**config.mk**
```make
export PLATFORM = asap7
export DESIGN_NAME = multicycle_adder
export DESIGN_NICKNAME = d
export VERILOG_FILES = /design/src/rtl/multicycle_adder.sv
export SDC_FILE = /design/constraint.sdc
export NUM_CORES = 1
export LEC_CHECK = 0
export ABC_AREA = 1
export BUFFER_PORTS_ARGS = -buffer_cell BUFx2_ASAP7_75t_R
export CAP_MARGIN = 20
export CORE_MARGIN = 1.5
export CORE_UTILIZATION = 50
export CORNER = BC
export CTS_CLUSTER_SIZE = 14
export DETAILED_ROUTE_END_ITERATION = 16
export PLACE_DENSITY = 0.83
export SLEW_MARGIN = 10
export SYNTH_ARGS = -nofsm -noshare
export SYNTH_HDL_FRONTEND = slang
export SYNTH_SLANG_ARGS = --single-unit
```
**constraint.sdc**
```tcl
# times in ps, capacitances in fF
create_clock -name clk -period 640 [get_ports clk]
set_input_delay 64 -clock clk [delete_from_list [all_inputs] [get_ports clk]]
set_output_delay 64 -clock clk [all_outputs]
set_load 5 [all_outputs]
```
**src/rtl/multicycle_adder.sv**
```systemverilog
// Purpose : unsigned WIDTH-bit adder that adds CHUNK bits per clock (a + b + c_in).
// Latency : out_valid rises NCHUNK edges after the accepting edge; one operation at a time.
// Backpr. : in_ready only in IDLE; the result is held in DONE until out_ready is seen.
//
// Ports:
//   clk, rst             rising-edge clock, synchronous active-high reset
//   in_valid / in_ready  operand handshake for a, b, c_in
//   out_valid / out_ready result handshake for sum, c_out (and ovf)
//   ovf                  two's-complement overflow, present only when the
//                        macro MULTICYCLE_ADDER_OVF_EN is defined
module multicycle_adder #(
  parameter int WIDTH = 16,
  parameter int CHUNK = 4
) (
  input  logic             clk,
  input  logic             rst,
  input  logic             in_valid,
  output logic             in_ready,
  input  logic [WIDTH-1:0] a,
  input  logic [WIDTH-1:0] b,
  input  logic             c_in,
  output logic             out_valid,
  input  logic             out_ready,
  output logic [WIDTH-1:0] sum,
  output logic             c_out
`ifdef MULTICYCLE_ADDER_OVF_EN
  ,
  output logic             ovf
`endif
);

  localparam int NCHUNK = WIDTH / CHUNK;
  // A single-chunk configuration still needs a 1-bit index register.
  localparam int IDX_W = (NCHUNK > 1) ? $clog2(NCHUNK) : 1;
  localparam logic [IDX_W-1:0] LAST_IDX = IDX_W'(NCHUNK - 1);

  typedef enum logic [1:0] {IDLE, ADD, DONE} state_t;

  state_t           state_q, state_d;
  logic [WIDTH-1:0] a_q, a_d;
  logic [WIDTH-1:0] b_q, b_d;
  logic [IDX_W-1:0] idx_q, idx_d;
  logic             carry_q, carry_d;
  logic [WIDTH-1:0] sum_q, sum_d;
  logic             c_out_q, c_out_d;
`ifdef MULTICYCLE_ADDER_OVF_EN
  logic             ovf_q, ovf_d;
`endif

  logic [CHUNK-1:0] a_chunk;
  logic [CHUNK-1:0] b_chunk;
  logic [CHUNK:0]   chunk_sum;

  // Slice of the captured operands selected by the current chunk index.
  always_comb begin
    a_chunk   = a_q[int'(idx_q)*CHUNK +: CHUNK];
    b_chunk   = b_q[int'(idx_q)*CHUNK +: CHUNK];
    chunk_sum = {1'b0, a_chunk} + {1'b0, b_chunk} + {{CHUNK{1'b0}}, carry_q};
  end

  always_comb begin
    state_d   = state_q;
    a_d       = a_q;
    b_d       = b_q;
    idx_d     = idx_q;
    carry_d   = carry_q;
    sum_d     = sum_q;
    c_out_d   = c_out_q;
`ifdef MULTICYCLE_ADDER_OVF_EN
    ovf_d     = ovf_q;
`endif
    in_ready  = 1'b0;
    out_valid = 1'b0;

    case (state_q)
      IDLE: begin
        in_ready = 1'b1;
        if (in_valid) begin
          a_d     = a;
          b_d     = b;
          carry_d = c_in;
          idx_d   = '0;
          state_d = ADD;
        end
      end
      ADD: begin
        sum_d[int'(idx_q)*CHUNK +: CHUNK] = chunk_sum[CHUNK-1:0];
        carry_d = chunk_sum[CHUNK];
        idx_d   = idx_q + 1'b1;
        if (idx_q == LAST_IDX) begin
          c_out_d = chunk_sum[CHUNK];
`ifdef MULTICYCLE_ADDER_OVF_EN
          // Carry into the MSB is recovered as a^b^sum at that bit; overflow
          // is that carry differing from the carry out of the MSB.
          ovf_d   = a_q[WIDTH-1] ^ b_q[WIDTH-1] ^ chunk_sum[CHUNK-1] ^ chunk_sum[CHUNK];
`endif
          idx_d   = '0;
          state_d = DONE;
        end
      end
      DONE: begin
        out_valid = 1'b1;
        if (out_ready) begin
          state_d = IDLE;
        end
      end
      default: begin
        state_d = IDLE;
      end
    endcase
  end

  always_ff @(posedge clk) begin
    if (rst) begin
      state_q <= IDLE;
      a_q     <= '0;
      b_q     <= '0;
      idx_q   <= '0;
      carry_q <= 1'b0;
      sum_q   <= '0;
      c_out_q <= 1'b0;
`ifdef MULTICYCLE_ADDER_OVF_EN
      ovf_q   <= 1'b0;
`endif
    end else begin
      state_q <= state_d;
      a_q     <= a_d;
      b_q     <= b_d;
      idx_q   <= idx_d;
      carry_q <= carry_d;
      sum_q   <= sum_d;
      c_out_q <= c_out_d;
`ifdef MULTICYCLE_ADDER_OVF_EN
      ovf_q   <= ovf_d;
`endif
    end
  end

  assign sum   = sum_q;
  assign c_out = c_out_q;
`ifdef MULTICYCLE_ADDER_OVF_EN
  assign ovf   = ovf_q;
`endif

endmodule
```
==> impl_metrics.tcl <==
set metrics [dict create \
    cts_tree "done" \
    wl_m4_um 64 \
    drcViolationCount 0 \
    yosys_register_bits 54 \
    critPathMostFrequentCell "FAx1" \
    startpoint_type "flop" \
    worstMarginPinSlew_ps 210 \
    reg2reg_to "sum[5]" \
    hold_start "b[9]" \
    clock_latency_ps 45 \
    cts_buffer_depth 2 \
    worstPathArrival_ps 388 \
    clock_sinks 54 \
    seq_area_frac_synth_pct 38.0 \
    status "complete, no violations" \
    synthArstFlopShare_pct 0 \
    leakagePower_nw 28.6 \
    layout-drive-gt1-share_pct 46.3 \
    setup-violations-final 0 \
    preCtsSetupSlack_ps 286 \
    whs_endpoint "b_q[9]" \
    power_density_nw_per_um2 6270 \
    fin_area_um2 46.5 \
    nFillCells 451 \
    antenna_cells 0 \
    root_buffer "BUFx2" \
    fin_crit_ps 352 \
    drt-total-wl_um 722 \
    htreeDepth 2 \
    rsz0062_at_grt "no" \
    hpwl_um 579 \
    slowest_stage "DFFHQNx1" \
    cts_hold_buf 0 \
    core-area_um2 80.8 \
    rows 33 \
    worstPathCellList "INVx8, NOR2x1, AO22x1, AOI221x1, FAx1, INVx1, FAx1, OA21x2" \
    via_per_inst 6.25 \
    hold_viol 0 \
    drv_slew 0 \
    drtIter0Drc 54 \
    overflow 0 \
    antenna_violating_nets_post_route 0 \
    r2r_slack_ps 288 \
    syn-cell-area_um2 41.5 \
    crit_required_ps 676 \
    ys_warn_count 1 \
    max_stage_delay_ps 103 \
    grt_pass1_wl_um 1210 \
    dieArea_um2 147 \
    synthFlopType "DFFHQNx1" \
    max_freq_ghz 2.84 \
    grt_pass1_vias 2630 \
    avgRoutedWirePerCell_um 1.63 \
    ir_drop_mv 1.39 \
    clk_pin_slew_worst_paths_ps 40 \
    synthCells 330 \
    m3_length_um 333 \
    synth_fp_nets 369 \
    drt_pass1_iterations 4 \
    cap_violations 0 \
    wl_m2_um 292 \
    nets 416 \
    placed_area_um2 45.7 \
    min_period_over_period_pct 55.1 \
    skew_ps 4.18 \
    die_y_um 12.1 \
    area_delta_synth_final_pct 12.0 \
    fin_tns_setup_ps 0 \
    start_util_pct 51.3 \
    setup_ws_ps 288 \
    r2r_cells 8 \
    grt_max_degree 41 \
    min_path_cells 2 \
    track_usage_pct 6.13 \
    io-pin-count 56 \
    final_util_pct 57.5 \
    crit_family "flip-flops" \
    critPathMaxFanout 17 \
    place_congestion 0.537 \
    ctsResizeCount 0 \
    topRoutingLayerUsed "M5" \
    numCtsBuffers 5 \
    relSlewSlack_pct 34.3 \
    path_class "flop to flop" \
    endpoint_kind "flop" \
    die_w_um 12.1 \
    port_buffers 55 \
    num_vias 2777 \
    hold_path_class "primary input to flop" \
    r2r_start "idx_q[0]" \
    yosysUniqueCellTypes 24 \
    cp_num_buf_inv 2 \
    avgSynthCellArea_um2 0.126 \
    postCtsSetupBuffers 0 \
]
-- how the worst max path moves through the flow --
stage / slack, ps / from / depth (start not counted) / endpoint
floorplan: 387 / idx_q[0] / 9 / sum[13]
global placement: 291 / in_valid / 4 / idx_q[1]
detailed placement: 286 / in_valid / 4 / idx_q[1]
CTS: 286 / idx_q[0] / 8 / sum[5]
global route: 271 / idx_q[0] / 8 / sum[9]
finish: 288 / idx_q[0] / 8 / sum[5]
-- worst reg2reg max path, delay by kind of cell, from the launching register on --
kind,cells,stage delay [ps]
buf+inv,2,58
flops,1,103
compound gates,3,71
simple gates,1,24
fa+ha+maj,2,89
-- placed cells by master, fill, tap and decap left out --
master    instances
OR2x2             1
OA21x2           82
NOR2x2            9
AND2x2            9
INVx8             1
NOR2x1           20
DFFHQNx1         54
AND3x1            2
AOI221x1          2
INVx1            61
XOR2x2            2
NOR3x1            1
FAx1              2
INVx6             2
OAI21x1           9
BUFx2            60
OA211x2           2
NAND2x1          18
AO22x1            2
AO21x1           10
INVx3             1
BUFx12            1
AOI21x1          22
NAND2x2           5
-- synth_stat cells (2+ instances only) --
cell,n,area [um^2]
NOR2x2,9,1.31
AOI221x1,2,0.408
NAND2x1,18,1.57
NAND2x2,5,0.729
AO21x1,10,0.875
AO22x1,2,0.262
XOR2x2,2,0.321
BUFx12f,3,0.787
OA211x2,2,0.233
AND2x2,9,0.787
FAx1,2,0.408
OA21x2,82,8.37
AOI21x1,22,2.57
DFFHQNx1,54,15.7
INVx1,61,2.67
AND3x1,2,0.175
BUFx2,11,0.802
OAI21x1,9,1.05
NOR2x1,20,1.75
-- kinds of logic (layout without fill, tap and decap cells) --
kind of cell	after synthesis	in the layout	share of synthesized area, %
AO/OA/AOI/OAI	129	129	33.2
XOR/XNOR	2	2	0.773
adder cells (fa/ha/maj)	2	2	0.984
buffers and inverters	78	126	11.2
flip-flops	54	54	38.0
AND/OR/NAND/NOR	65	65	15.9
-- layout make-up --
class	count	area (um^2)	area share, %
multi-input cells	198	21.1	45.3
repair buffers	55	4.01	8.63
inverters	63	2.93	6.31
flip-flops and latches	54	15.7	33.9
clock buffers	6	0.598	1.29
well taps	66	1.92	4.14
clock inverters	2	0.190	0.408
-- through the flow --
| step | hold slack [ps] | cells | total power [mW] |
|---|---|---|---|
| final | 29.6 | 444 | 0.292 |
| after global routing | 27.9 | 444 | 0.299 |
| after CTS | 29.9 | 444 | 0.292 |
| after detailed placement | 45.7 | 436 | 0.229 |
| after global placement | 45.2 | 436 | 0.228 |
| after floorplan | 44.0 | 330 | 0.218 |
-- routing by layer --
metal  up-vias  GRT usage, %
M7           -             0
M6           0             0
M5           0          1.97
M4          27          2.31
M3         142          11.7
M2        1467          13.9
M1        1141             -
-- power by group --
part           switching (mW)  total (mW)  internal [mW]
Clock                  0.0437      0.0679         0.0242
Sequential            0.00736       0.146          0.139
Combinational          0.0424      0.0777         0.0353
Total                  0.0934       0.292          0.198
-- registers in the layout, indices dropped and copies added (netlist names) --
| register | count |
|---|---|
| state_q | 2 |
| sum | 16 |
| c_out | 1 |
| b_q | 16 |
| idx_q | 2 |
| carry_q | 1 |
| a_q | 16 |
No activity file was read; power rests on OpenSTA's default activity.
